<file path="src/rtl/ram_bist_pkg.sv">
`default_nettype none
// ============================================================================
//  Module   : ram_bist_pkg
//  Purpose  : Shared state encoding and default pattern seed for the RAM BIST.
//  Revision : 1.0  initial release
// ============================================================================
package ram_bist_pkg;

    localparam int unsigned c_default_seed = 32'h0000_00A5;

    typedef enum logic [2:0] {
        S_IDLE = 3'd0,
        S_WR0  = 3'd1,
        S_RD0  = 3'd2,
        S_WR1  = 3'd3,
        S_RD1  = 3'd4,
        S_DONE = 3'd5
    } state_t;

endpackage
`default_nettype wire

</file>
<file path="src/rtl/ram_bist_ctrl_if.sv">
`default_nettype none
// ============================================================================
//  Module   : ram_bist_ctrl_if
//  Purpose  : Single-port RAM bus (sync write, async read) driven by the BIST.
//  Revision : 1.0  initial release
// ============================================================================
interface ram_bist_ctrl_if #(
    parameter int ADDR_W = 4,
    parameter int DATA_W = 8
) ();

    logic              mem_we;
    logic [ADDR_W-1:0] mem_addr;
    logic [DATA_W-1:0] mem_din;
    logic [DATA_W-1:0] mem_dout;

    modport master (output mem_we, output mem_addr, output mem_din, input  mem_dout);
    modport slave  (input  mem_we, input  mem_addr, input  mem_din, output mem_dout);

endinterface
`default_nettype wire

</file>
<file path="src/rtl/ram_bist_pattern.sv">
`default_nettype none
// ============================================================================
//  Module   : ram_bist_pattern
//  Purpose  : Expected data for an address: SEED ^ addr, inverted in phase 1.
//  Revision : 1.0  initial release
// ============================================================================
module ram_bist_pattern
    import ram_bist_pkg::*;
#(
    parameter int          ADDR_W = 4,
    parameter int          DATA_W = 8,
    parameter int unsigned SEED   = c_default_seed
) (
    input  wire logic [ADDR_W-1:0] addr,
    input  wire logic              phase,
    output logic      [DATA_W-1:0] expected
);

    localparam logic [DATA_W-1:0] c_seed = DATA_W'(SEED);

    logic [DATA_W-1:0] w_base;

    // Width cast zero-extends a narrow address or keeps only its low DATA_W bits.
    assign w_base   = c_seed ^ DATA_W'(addr);
    assign expected = phase ? ~w_base : w_base;

endmodule
`default_nettype wire

</file>
<file path="src/rtl/ram_bist_ctrl.sv">
`default_nettype none
// ============================================================================
//  Module   : ram_bist_ctrl
//  Purpose  : March-style RAM self test: write/read pattern, then its inverse.
//  Revision : 1.0  initial release
// ============================================================================
module ram_bist_ctrl
    import ram_bist_pkg::*;
#(
    parameter int          ADDR_W = 4,
    parameter int          DATA_W = 8,
    parameter int unsigned SEED   = c_default_seed
) (
    input  wire logic              clk,
    input  wire logic              rst_n,
    input  wire logic              start,
    output logic                   busy,
    output logic                   done,
    output logic                   pass,
    output logic      [ADDR_W-1:0] fail_addr,
    output logic      [DATA_W-1:0] fail_data,
    output logic                   fail_phase,
    ram_bist_ctrl_if.master        bus
);

    localparam int                DEPTH      = 2 ** ADDR_W;
    localparam logic [ADDR_W-1:0] c_cnt_last = ADDR_W'(DEPTH - 1);

    state_t            r_state,      w_state_nxt;
    logic [ADDR_W-1:0] r_cnt,        w_cnt_nxt;
    logic              r_pass,       w_pass_nxt;
    logic [ADDR_W-1:0] r_fail_addr,  w_fail_addr_nxt;
    logic [DATA_W-1:0] r_fail_data,  w_fail_data_nxt;
    logic              r_fail_phase, w_fail_phase_nxt;

    logic              w_phase;
    logic [DATA_W-1:0] w_expected;
    logic              w_we;
    logic [ADDR_W-1:0] w_addr;
    logic [DATA_W-1:0] w_din;

    assign w_phase = (r_state == S_WR1) || (r_state == S_RD1);

    ram_bist_pattern #(
        .ADDR_W (ADDR_W),
        .DATA_W (DATA_W),
        .SEED   (SEED)
    ) u_pattern (
        .addr     (r_cnt),
        .phase    (w_phase),
        .expected (w_expected)
    );

    always_ff @(posedge clk or negedge rst_n) begin
        if (!rst_n) begin
            r_state      <= S_IDLE;
            r_cnt        <= '0;
            r_pass       <= 1'b0;
            r_fail_addr  <= '0;
            r_fail_data  <= '0;
            r_fail_phase <= 1'b0;
        end else begin
            r_state      <= w_state_nxt;
            r_cnt        <= w_cnt_nxt;
            r_pass       <= w_pass_nxt;
            r_fail_addr  <= w_fail_addr_nxt;
            r_fail_data  <= w_fail_data_nxt;
            r_fail_phase <= w_fail_phase_nxt;
        end
    end

    always_comb begin
        w_state_nxt      = r_state;
        w_cnt_nxt        = r_cnt;
        w_pass_nxt       = r_pass;
        w_fail_addr_nxt  = r_fail_addr;
        w_fail_data_nxt  = r_fail_data;
        w_fail_phase_nxt = r_fail_phase;
        w_we             = 1'b0;
        w_addr           = '0;
        w_din            = '0;

        case (r_state)
            S_IDLE, S_DONE: begin
                if (start) begin
                    w_state_nxt      = S_WR0;
                    w_cnt_nxt        = '0;
                    w_pass_nxt       = 1'b0;
                    w_fail_addr_nxt  = '0;
                    w_fail_data_nxt  = '0;
                    w_fail_phase_nxt = 1'b0;
                end
            end
            S_WR0, S_WR1: begin
                w_we   = 1'b1;
                w_addr = r_cnt;
                w_din  = w_expected;
                if (r_cnt == c_cnt_last) begin
                    w_cnt_nxt   = '0;
                    w_state_nxt = (r_state == S_WR0) ? S_RD0 : S_RD1;
                end else begin
                    w_cnt_nxt   = r_cnt + 1'b1;
                end
            end
            S_RD0, S_RD1: begin
                w_addr = r_cnt;
                // Read data is combinational, so compare within the same cycle.
                if (bus.mem_dout != w_expected) begin
                    w_fail_addr_nxt  = r_cnt;
                    w_fail_data_nxt  = bus.mem_dout;
                    w_fail_phase_nxt = w_phase;
                    w_pass_nxt       = 1'b0;
                    w_state_nxt      = S_DONE;
                end else if (r_cnt == c_cnt_last) begin
                    w_cnt_nxt = '0;
                    if (r_state == S_RD0) begin
                        w_state_nxt = S_WR1;
                    end else begin
                        w_state_nxt = S_DONE;
                        w_pass_nxt  = 1'b1;
                    end
                end else begin
                    w_cnt_nxt = r_cnt + 1'b1;
                end
            end
            default: begin
                w_state_nxt = S_IDLE;
                w_cnt_nxt   = '0;
            end
        endcase
    end

    assign busy       = (r_state == S_WR0) || (r_state == S_RD0) ||
                        (r_state == S_WR1) || (r_state == S_RD1);
    assign done       = (r_state == S_DONE);
    assign pass       = r_pass;
    assign fail_addr  = r_fail_addr;
    assign fail_data  = r_fail_data;
    assign fail_phase = r_fail_phase;

    assign bus.mem_we   = w_we;
    assign bus.mem_addr = w_addr;
    assign bus.mem_din  = w_din;

endmodule
`default_nettype wire

</file>
<file path="src/flat_wrapper.sv">
// flat-port wrapper written by rule: the top's interface ports become plain ports
module ram_bist_ctrl_flat import ram_bist_pkg::*;
#(
    parameter int          ADDR_W = 4,
    parameter int          DATA_W = 8,
    parameter int unsigned SEED   = c_default_seed
)
  (clk, rst_n, start, busy, done, pass, fail_addr, fail_data, fail_phase, bus_mem_we, bus_mem_addr, bus_mem_din, bus_mem_dout);
  ram_bist_ctrl_if #(.ADDR_W(ADDR_W), .DATA_W(DATA_W)) bus_i ();
  input  wire logic clk;
  input  wire logic rst_n;
  input  wire logic start;
  output logic busy;
  output logic done;
  output logic pass;
  output logic      [ADDR_W-1:0] fail_addr;
  output logic      [DATA_W-1:0] fail_data;
  output logic fail_phase;
  output wire logic [$bits(bus_i.mem_we)-1:0] bus_mem_we;
  output wire logic [$bits(bus_i.mem_addr)-1:0] bus_mem_addr;
  output wire logic [$bits(bus_i.mem_din)-1:0] bus_mem_din;
  input wire logic [$bits(bus_i.mem_dout)-1:0] bus_mem_dout;
  assign bus_mem_we = bus_i.mem_we;
  assign bus_mem_addr = bus_i.mem_addr;
  assign bus_mem_din = bus_i.mem_din;
  assign bus_i.mem_dout = bus_mem_dout;
  ram_bist_ctrl #(.ADDR_W(ADDR_W), .DATA_W(DATA_W), .SEED(SEED)) u_core (.clk(clk), .rst_n(rst_n), .start(start), .busy(busy), .done(done), .pass(pass), .fail_addr(fail_addr), .fail_data(fail_data), .fail_phase(fail_phase), .bus(bus_i));
endmodule
</file>
<file path="config.mk">
export PLATFORM = asap7
export DESIGN_NAME = ram_bist_ctrl_flat
export DESIGN_NICKNAME = d
export VERILOG_FILES = /design/src/rtl/ram_bist_pkg.sv /design/src/rtl/ram_bist_ctrl_if.sv /design/src/rtl/ram_bist_pattern.sv /design/src/rtl/ram_bist_ctrl.sv /design/src/flat_wrapper.sv
export SDC_FILE = /design/constraint.sdc
export NUM_CORES = 1
export LEC_CHECK = 0
export BUFFER_PORTS_ARGS = -buffer_cell BUFx2_ASAP7_75t_R
export CORE_MARGIN = 0.75
export CORE_UTILIZATION = 45
export CORNER = TC
export DETAILED_ROUTE_END_ITERATION = 7
export PLACE_DENSITY = 0.72
export SLEW_MARGIN = 20
export SYNTH_ARGS = -nofsm -noshare
export SYNTH_HDL_FRONTEND = slang
export SYNTH_SLANG_ARGS = --single-unit
</file>
<file path="constraint.sdc">
# times in ps, capacitances in fF
create_clock -name clk -period 370 [get_ports clk]
set_input_delay 37 -clock clk [delete_from_list [all_inputs] [get_ports clk]]
set_output_delay 37 -clock clk [all_outputs]
set_load 2 [all_outputs]
</file>
==> flow_summary.ini, run 1 <==
[run_status]
status = finished clean

[hold_path]
min_path_type = in2reg

[sta]
rsz0062_at_grt = false
hold_viol = 0
setup_tns_ps = 0
finalSetupViolations = 0
slew_viol_final = 0
skew_ps = 4.45
relSlewSlack_pct = 70.4
min_period_ps = 355
layout_worst_path_cycle_share_pct = 96.0
max_clock_freq_mhz = 2810
tightest_slew_ps = 94.6

[placed_design]
io_buffers = 39
dp_cells = 266
post_dp_cell_area_um2 = 26.4
dp_hpwl_um = 330
gp_routability_congestion = 0.525

[die]
row_count = 25
die_height_um = 8.43
design.die.area_um2 = 71.1
core_um2 = 46.7
start_util_pct = 46.4
num_io_pins = 40
chipWidth_um = 8.43

[layout]
diodes = 0
fin_area_um2 = 26.9
final_cell_mix = 43 x BUFx2, 29 x INVx1, 21 x DFFASRHQNx1, 21 x TIEHIx1, 15 x AND2x2
drive_gt1_share_pct = 46.2
final_cells = 271
syn_to_final_growth_pct = 24.2
nNetsFinal = 233
num-fill-cells = 275
final_common_cell = BUFx2

[global_route]
groute.usage.overall_pct = 7.67
grt-ovfl-total = 0
grt_pass1_vias = 1534
grt_pass1_wl_um = 677
grt_max_degree = 22

[synthesis]
synth_compound_area_share_pct = 21.0
synth-async-reset-ratio_pct = 100
syn_area_um2 = 21.6
ys.flop_type = DFFASRHQNx1
synthCells = 161
seq_area_frac_synth_pct = 36.8
synth_seq_cells = 21
syn_avg_cell_area_um2 = 0.134
post_synth_fa_ha_maj_area_fraction_pct = 0
synth-xor-area-share_pct = 9.77
ys_warn_count = 1
yosys.area_share.simple_pct = 21.4
synthDistinctLibCells = 36
synth_comb_area_leader = simple AND/OR/NAND/NOR gates

[clock_network]
cts-resized-gates = 0
cts_sinks = 21
cts_setup_buffers = 0
clockRootBuffer = BUFx2
clock_path_buffers = 2
cts_hold_buf = 1
clkTransAtPathRegs_ps = 37
cts_tree = done
clkLatencyLatePin_ps = 48
cts-htree-levels = 1
cts_buffers = 3

[power]
power.share.sequential_pct = 26.9
powerDensity_mw_per_mm2 = 15900
p_total_uw = 426
comb_power_share_pct = 63.5
ir_drop_mv = 2.75
switching_share_pct = 40.0
p_leak_nw = 21.0
p_clk_share_pct = 9.6
switchingPower_uw = 171
internal_power_uw = 256

[setup_path]
crit_type = reg2out
arrival_ps = 318
crit_fanout = 10
cp_data_required_time_ps = 333
worstSetupStartpointType = flip-flop
end_kind = output port

[run]
maxCapViolCount = 0

[routing]
route.vias.total = 1619
vias_per_cell = 5.97
drtPass1Iterations = 2
wl_m2_um = 164
drtIter0Drc = 11
ant_nets = 0
drt-wirelength-per-cell_um = 1.54
finalWirelength_um = 418
wl_m3_um = 196
wl_m4_um = 38
drc_errors = 0
[layer usage]
layer / global-route usage, % / vias up / part of all wire [%]
M1: - / 630 / -
M2: 17.7 / 872 / 39
M3: 15.2 / 95 / 47
M4: 2.10 / 22 / 9.1
M5: 2.40 / 0 / 4.5
M6: 0 / 0 / 0
M7: 0 / - / 0
[path summary, 6_finish.rpt]
path                                                 start                         endpoint  slack, ps  cells after the start
max                          u_core.r_state[0]$_DFFE_PN0P_                   bus_mem_din[3]         15                      6
min                                        bus_mem_dout[7]  u_core.fail_data[7]$_DFFE_PN0P_          6                      2
max reg2reg                    u_core.r_cnt[3]$_DFFE_PN0P_  u_core.fail_data[7]$_DFFE_PN0P_         42                      6
min reg2reg                u_core.fail_data[3]$_DFFE_PN0P_  u_core.fail_data[3]$_DFFE_PN0P_         65                      2
max in group asynchronous                            rst_n    u_core.fail_phase$_DFFE_PN0P_        334                      2
min in group asynchronous                            rst_n  u_core.fail_data[4]$_DFFE_PN0P_         10                      2
[registers in the layout (all words and copies together) (netlist names)]
name / count
u_core.pass: 1
u_core.fail_phase: 1
u_core.fail_addr: 4
u_core.r_cnt: 4
u_core.r_state: 3
u_core.fail_data: 8
[worst max-delay path, stage by stage, from the launching register on]
cell and delay [ps]:
DFFASRHQNx1 100, INVx3 32, OR3x1 31, AND2x2 30
XNOR2x2 36, AND2x2 19, BUFx2 21
[kinds of logic after synthesis]
kind of cell	count (synthesis)
simple gates	49
buf+inv	41
compound gates	36
flops	21
xor+xnor	13
other cells	1
[metrics by stage]
stage                     setup slack [ps]  hold slack (ps)  util, %
after floorplan                       62.0             15.8        -
after global placement                47.6             53.6     56.5
after detailed placement              45.3             54.6     56.5
after CTS                             14.0             5.78     57.6
after global routing                  1.86             3.69     57.6
final                                 14.7             5.72     57.6
[cell usage after synthesis, types with 3 or more instances]
master | n | area [um^2]
AND5x1 | 3 | 0.350
INVx1 | 29 | 1.27
OA211x2 | 7 | 0.816
BUFx2 | 6 | 0.437
XNOR2x2 | 7 | 1.12
AND2x2 | 15 | 1.31
AND3x1 | 8 | 0.700
OAI22x1 | 4 | 0.583
OA21x2 | 3 | 0.306
NAND2x1 | 3 | 0.262
AO22x1 | 3 | 0.394
OR3x1 | 7 | 0.612
DFFASRHQNx1 | 21 | 7.96
NOR2x1 | 5 | 0.437
AO21x1 | 4 | 0.350
XOR2x2 | 4 | 0.642
AO22x2 | 9 | 1.31
[power groups by stage]
stage / Clock, mW / Sequential (mW) / Combinational, mW
2_1_floorplan: 0 / 0.109 / 0.215
3_3_place_gp: 0 / 0.116 / 0.270
3_5_place_dp: 0 / 0.117 / 0.271
4_1_cts: 0.0415 / 0.115 / 0.273
5_1_grt: 0.0433 / 0.116 / 0.284
6_report: 0.0410 / 0.115 / 0.271
[layout make-up]
cell class	instances	area [um^2]	share of cell area, %
tie	21	0.919	3.42
sequential	21	7.96	29.6
clock buffer	4	0.423	1.57
multi-input combinational	98	11.3	41.9
inverter	31	1.40	5.21
tap	50	1.46	5.43
timing repair buffer	46	3.44	12.8
(Power assumes the default switching activity.)
==> run 2: changes to the inputs <==
==> constraint.sdc (replaced) <==
# times in ps, capacitances in fF
create_clock -name clk -period 450 [get_ports clk]
set_input_delay 67.5 -clock clk [delete_from_list [all_inputs] [get_ports clk]]
set_output_delay 67.5 -clock clk [all_outputs]
set_load 2 [all_outputs]
==> flow_summary.ini, run 2 (same netlist as run 1, synthesis figures left out) <==
[routing]
vias_per_cell = 5.98
drtIter0Drc = 25
drt-wirelength-per-cell_um = 1.54
drc_errors = 0
finalWirelength_um = 407
route.vias.total = 1580
drtPass1Iterations = 2
ant_nets = 0

[run_status]
status = finished clean

[setup_path]
arrival_ps = 345
r2r_setup_slack_ps = 68
cp_common_cell = AND2x2
cp_slowest_cell = DFFASRHQNx1
path_cells = INVx1 -> OR3x1 -> AND2x2 -> XNOR2x2 -> AND2x2 -> BUFx2
cp_top_family = flip-flops
crit_buf_inv = 2
worstSetupStartpointType = flip-flop
crit_type = reg2out
slowest_delay_ps = 111
end_kind = output port
crit_fanout = 14
cp_data_required_time_ps = 383

[sta]
slew_viol_final = 0
rsz0062_at_grt = false
min_period_ps = 412
finalSetupViolations = 0
max_clock_freq_mhz = 2430
relSlewSlack_pct = 64.5
tightest_slew_ps = 114
skew_ps = 3.70
whs_ps = 24.4
hold_viol = 0
layout_worst_path_cycle_share_pct = 91.6
setup_tns_ps = 0

[die]
design.die.area_um2 = 71.1
chipWidth_um = 8.43
num_io_pins = 40
start_util_pct = 46.4
row_count = 25
core_um2 = 46.7
die_height_um = 8.43

[power]
powerDensity_mw_per_mm2 = 13000
ir_drop_mv = 2.28
p_leak_nw = 20.1

[clock_network]
cts_sinks = 21
cts_hold_buf = 0
cts-htree-levels = 1
cts_tree = done
cts-resized-gates = 0
clockRootBuffer = BUFx2
cts_setup_buffers = 0
clkTransAtPathRegs_ps = 38
cts_buffers = 3
clkLatencyLatePin_ps = 48
clock_path_buffers = 2

[placed_design]
dp_cells = 260
gp_routability_congestion = 0.542
dp_hpwl_um = 318
io_buffers = 39

[layout]
nNetsFinal = 226
syn_to_final_growth_pct = 21.4
final_cells = 264
diodes = 0
final_common_cell = BUFx2
num-fill-cells = 269
drive_gt1_share_pct = 44.4
final_cell_mix = 42 x BUFx2, 29 x INVx1, 21 x DFFASRHQNx1, 21 x TIEHIx1, 15 x AND2x2
largest_register_ff_count = 8

[global_route]
grt_max_degree = 22
grt-ovfl-total = 0
groute.usage.overall_pct = 7.42
grt_pass1_wl_um = 651
grt_pass1_vias = 1452

[run]
maxCapViolCount = 0

[hold_path]
min_path_type = in2async
==> run 2: cell count changes in the layout (fill, tap and decap cells not counted) <==
cell,previous run,this run
BUFx3,6,0
BUFx2,43,42
==> run 2: area by class of cell <==
cell class	instances	area (um^2)	area share [%]
timing repair buffer	39	2.84	10.8
tie	21	0.919	3.50
clock buffer	4	0.423	1.61
tap	50	1.46	5.55
multi-input combinational	98	11.3	42.9
sequential	21	7.96	30.3
inverter	31	1.40	5.33
==> run 2: stage by stage <==
step	area (um^2)	total power [mW]	util, %	setup WS (ps)
3_5_place_dp	25.9	0.310	55.4	75.0
2_1_floorplan	22.5	0.266	-	142
4_1_cts	26.3	0.344	56.3	38.0
6_report	26.3	0.341	56.3	37.9
5_1_grt	26.3	0.357	56.3	22.5
3_3_place_gp	25.9	0.309	55.4	79.0
==> run 2: layer usage <==
metal	GRT usage (%)	up-vias	routed length, um
M1	-	617	-
M2	17.3	859	162
M3	14.7	83	192
M4	1.92	21	37
M5	2.21	0	14
M6	0	0	0
M7	0	-	0
==> run 2: final timing paths <==
check / cells past startpoint / endpoint / from
max: 6 / bus_mem_din[2] / u_core.r_state[1]$_DFFE_PN0P_
min reg2reg: 2 / u_core.fail_data[3]$_DFFE_PN0P_ / u_core.fail_data[3]$_DFFE_PN0P_
max in group asynchronous: 1 / u_core.r_cnt[0]$_DFFE_PN0P_ / rst_n
max reg2reg: 7 / u_core.r_cnt[1]$_DFFE_PN0P_ / u_core.r_state[2]$_DFFE_PN0P_
min: 1 / u_core.fail_data[4]$_DFFE_PN0P_ / rst_n
min in group clk: 2 / u_core.fail_data[7]$_DFFE_PN0P_ / bus_mem_dout[7]
==> run 2: power breakdown <==
| group | switching (mW) | internal, mW |
|---|---|---|
| Combinational | 0.0946 | 0.109 |
| Clock | 0.0179 | 0.0162 |
| Sequential | 0.0250 | 0.0785 |
| Total | 0.137 | 0.204 |
==> run 3: changes to the inputs <==
CTS_CLUSTER_SIZE = 10   (was unset)
RECOVER_POWER = 25   (was unset)
SYNTH_HIERARCHICAL = 1   (was unset)
SYNTH_MINIMUM_KEEP_SIZE = 0   (was unset)
==> flow_summary.ini, run 3 <==
[sta]
worst_slack_ps = 23.4
setup_tns_ps = 0
finalSetupViolations = 0
whs_ps = 26.3
max_clock_freq_mhz = 2340
hold_viol = 0
rsz0062_at_grt = false
slew_viol_final = 0
relSlewSlack_pct = 68.5
skew_ps = 4.19
layout_worst_path_cycle_share_pct = 94.8
min_period_ps = 427
tightest_slew_ps = 101

[global_route]
grt_max_degree = 22
use_m4_pct = 2.40
groute.usage.overall_pct = 8.28
grt.busiest_layer = M3
m2_usage_pct = 16.8
grt_pass1_wl_um = 708
grt_pass1_vias = 1578
grtUsagem3_pct = 17.6
grt-ovfl-total = 0

[synthesis]
yosys.area.top_type = DFFASRHQNx1
syn_area_um2 = 20.6
synth_common_cells = 21 x DFFASRHQNx1, 21 x INVx1, 15 x AND3x1
synth_seq_cells = 21
synthCells = 147
syn_avg_cell_area_um2 = 0.140
seq_area_frac_synth_pct = 38.6
synth-async-reset-ratio_pct = 100
ys_warn_count = 34
synth_top_area_share_pct = 38.6
ys.flop_type = DFFASRHQNx1
synthDistinctLibCells = 35
netlist_top_cells_area = DFFASRHQNx1 39%, AND3x1 6.4%, XNOR2x2 6.2%

[routing]
finalWirelength_um = 433
drt-wirelength-per-cell_um = 1.71
drtPass1Iterations = 2
vias_per_cell = 6.23
ant_nets = 0
drtIter0Drc = 23
drc_errors = 0
route.vias.total = 1577

[clock_network]
clockRootBuffer = BUFx2
clkLatencyLatePin_ps = 48
clkTransAtPathRegs_ps = 37
cts_sinks = 21
clock_path_buffers = 2
cts_tree = done
cts-resized-gates = 0
cts-htree-levels = 1
cts_setup_buffers = 0
cts_hold_buf = 0
cts_buffers = 3

[placed_design]
dp_cells = 249
dp_hpwl_um = 341
place_ws_ps = 30.0
io_buffers = 39
gp_routability_congestion = 0.523
post_dp_cell_area_um2 = 25.2

[setup_path]
arrival_ps = 458
path_cells = AND2x2 -> AND2x2 -> AO21x1 -> XOR2x1 -> XNOR2x2 -> AND4x1 -> AND2x2 -> AO21x2 -> AO32x2
cp_data_required_time_ps = 481
end_kind = flip-flop
cp_slowest_cell = DFFASRHQNx1
crit_type = reg2reg
cp_top_family = compound AO/OA/AOI/OAI gates
crit_fanout = 13
worstSetupStartpointType = flip-flop
slowest_delay_ps = 83
crit_buf_inv = 0
cp_common_cell = AND2x2

[power]
p_leak_nw = 19.6
ir_drop_mv = 2.10
p_total_uw = 303
powerDensity_mw_per_mm2 = 11900

[die]
core_um2 = 43.7
num_io_pins = 40
die_height_um = 8.27
start_util_pct = 47.1
design.die.area_um2 = 68.4
chipWidth_um = 8.27
row_count = 24

[layout]
fin_area_um2 = 25.5
final_common_cell = BUFx2
largest_register_ff_count = 8
nNetsFinal = 217
drive_gt1_share_pct = 44.4
syn_to_final_growth_pct = 23.8
final_cells = 253
diodes = 0
final_cell_mix = 43 x BUFx2, 21 x INVx1, 21 x DFFASRHQNx1, 21 x TIEHIx1, 15 x AND3x1
post-route-util_pct = 58.3

[run]
maxCapViolCount = 0

[run_status]
status = finished clean

[hold_path]
min_path_type = in2async
## run 3: logic make-up after synthesis
group	Yosys count	share of synthesized area (%)
xor+xnor	14	11.2
simple gates	46	20.8
compound gates	31	19.0
buf+inv	34	10.1
flops	21	38.6
other cells	1	0.212
## run 3: worst reg2reg max path: stages, from the launching register on
cell	delay [ps]
DFFASRHQNx1	83
AND2x2	35
AND2x2	22
AO21x1	54
XOR2x1	42
XNOR2x2	33
AND4x1	40
AND2x2	28
AO21x2	36
AO32x2	38
## run 3: per-layer routing
layer | wire [um] | share of wire, %
M2 | 146 | 34
M6 | 0 | 0
M5 | 22 | 5.1
M7 | 0 | 0
M4 | 38 | 8.8
M3 | 226 | 52
## run 3: final timing paths
| check | start | endpoint | slack, ps | cells past startpoint |
|---|---|---|---|---|
| worst max-delay path | u_core/r_state[0]$_DFFE_PN0P_ | u_core/fail_data[6]$_DFFE_PN0P_ | 23 | 9 |
| worst min-delay path | rst_n | u_core/fail_data[4]$_DFFE_PN0P_ | 26 | 1 |
| worst max register to register | u_core/r_state[0]$_DFFE_PN0P_ | u_core/fail_data[6]$_DFFE_PN0P_ | 23 | 9 |
| worst min register to register | u_core/r_cnt[2]$_DFFE_PN0P_ | u_core/r_cnt[2]$_DFFE_PN0P_ | 60 | 1 |
| max in group asynchronous | rst_n | u_core/r_cnt[1]$_DFFE_PN0P_ | 399 | 1 |
| min in group clk | bus_mem_dout[0] | u_core/fail_data[0]$_DFFE_PN0P_ | 40 | 2 |
## run 3: where the power goes
group / total, mW / internal (mW) / leakage, nW / switching, mW
registers: 0.0801 / 0.0693 / 3.20 / 0.0108
logic: 0.197 / 0.0998 / 16.2 / 0.0971
clock network: 0.0264 / 0.00910 / 0.273 / 0.0173
total: 0.303 / 0.178 / 19.6 / 0.125
## run 3: layout make-up
cell class | instances | area (um^2)
fill | 244 | 18.2
multi-input combinational | 91 | 10.5
timing repair buffer | 44 | 3.28
tie | 21 | 0.919
clock buffer | 4 | 0.292
sequential | 21 | 7.96
tap | 48 | 1.40
inverter | 24 | 1.14
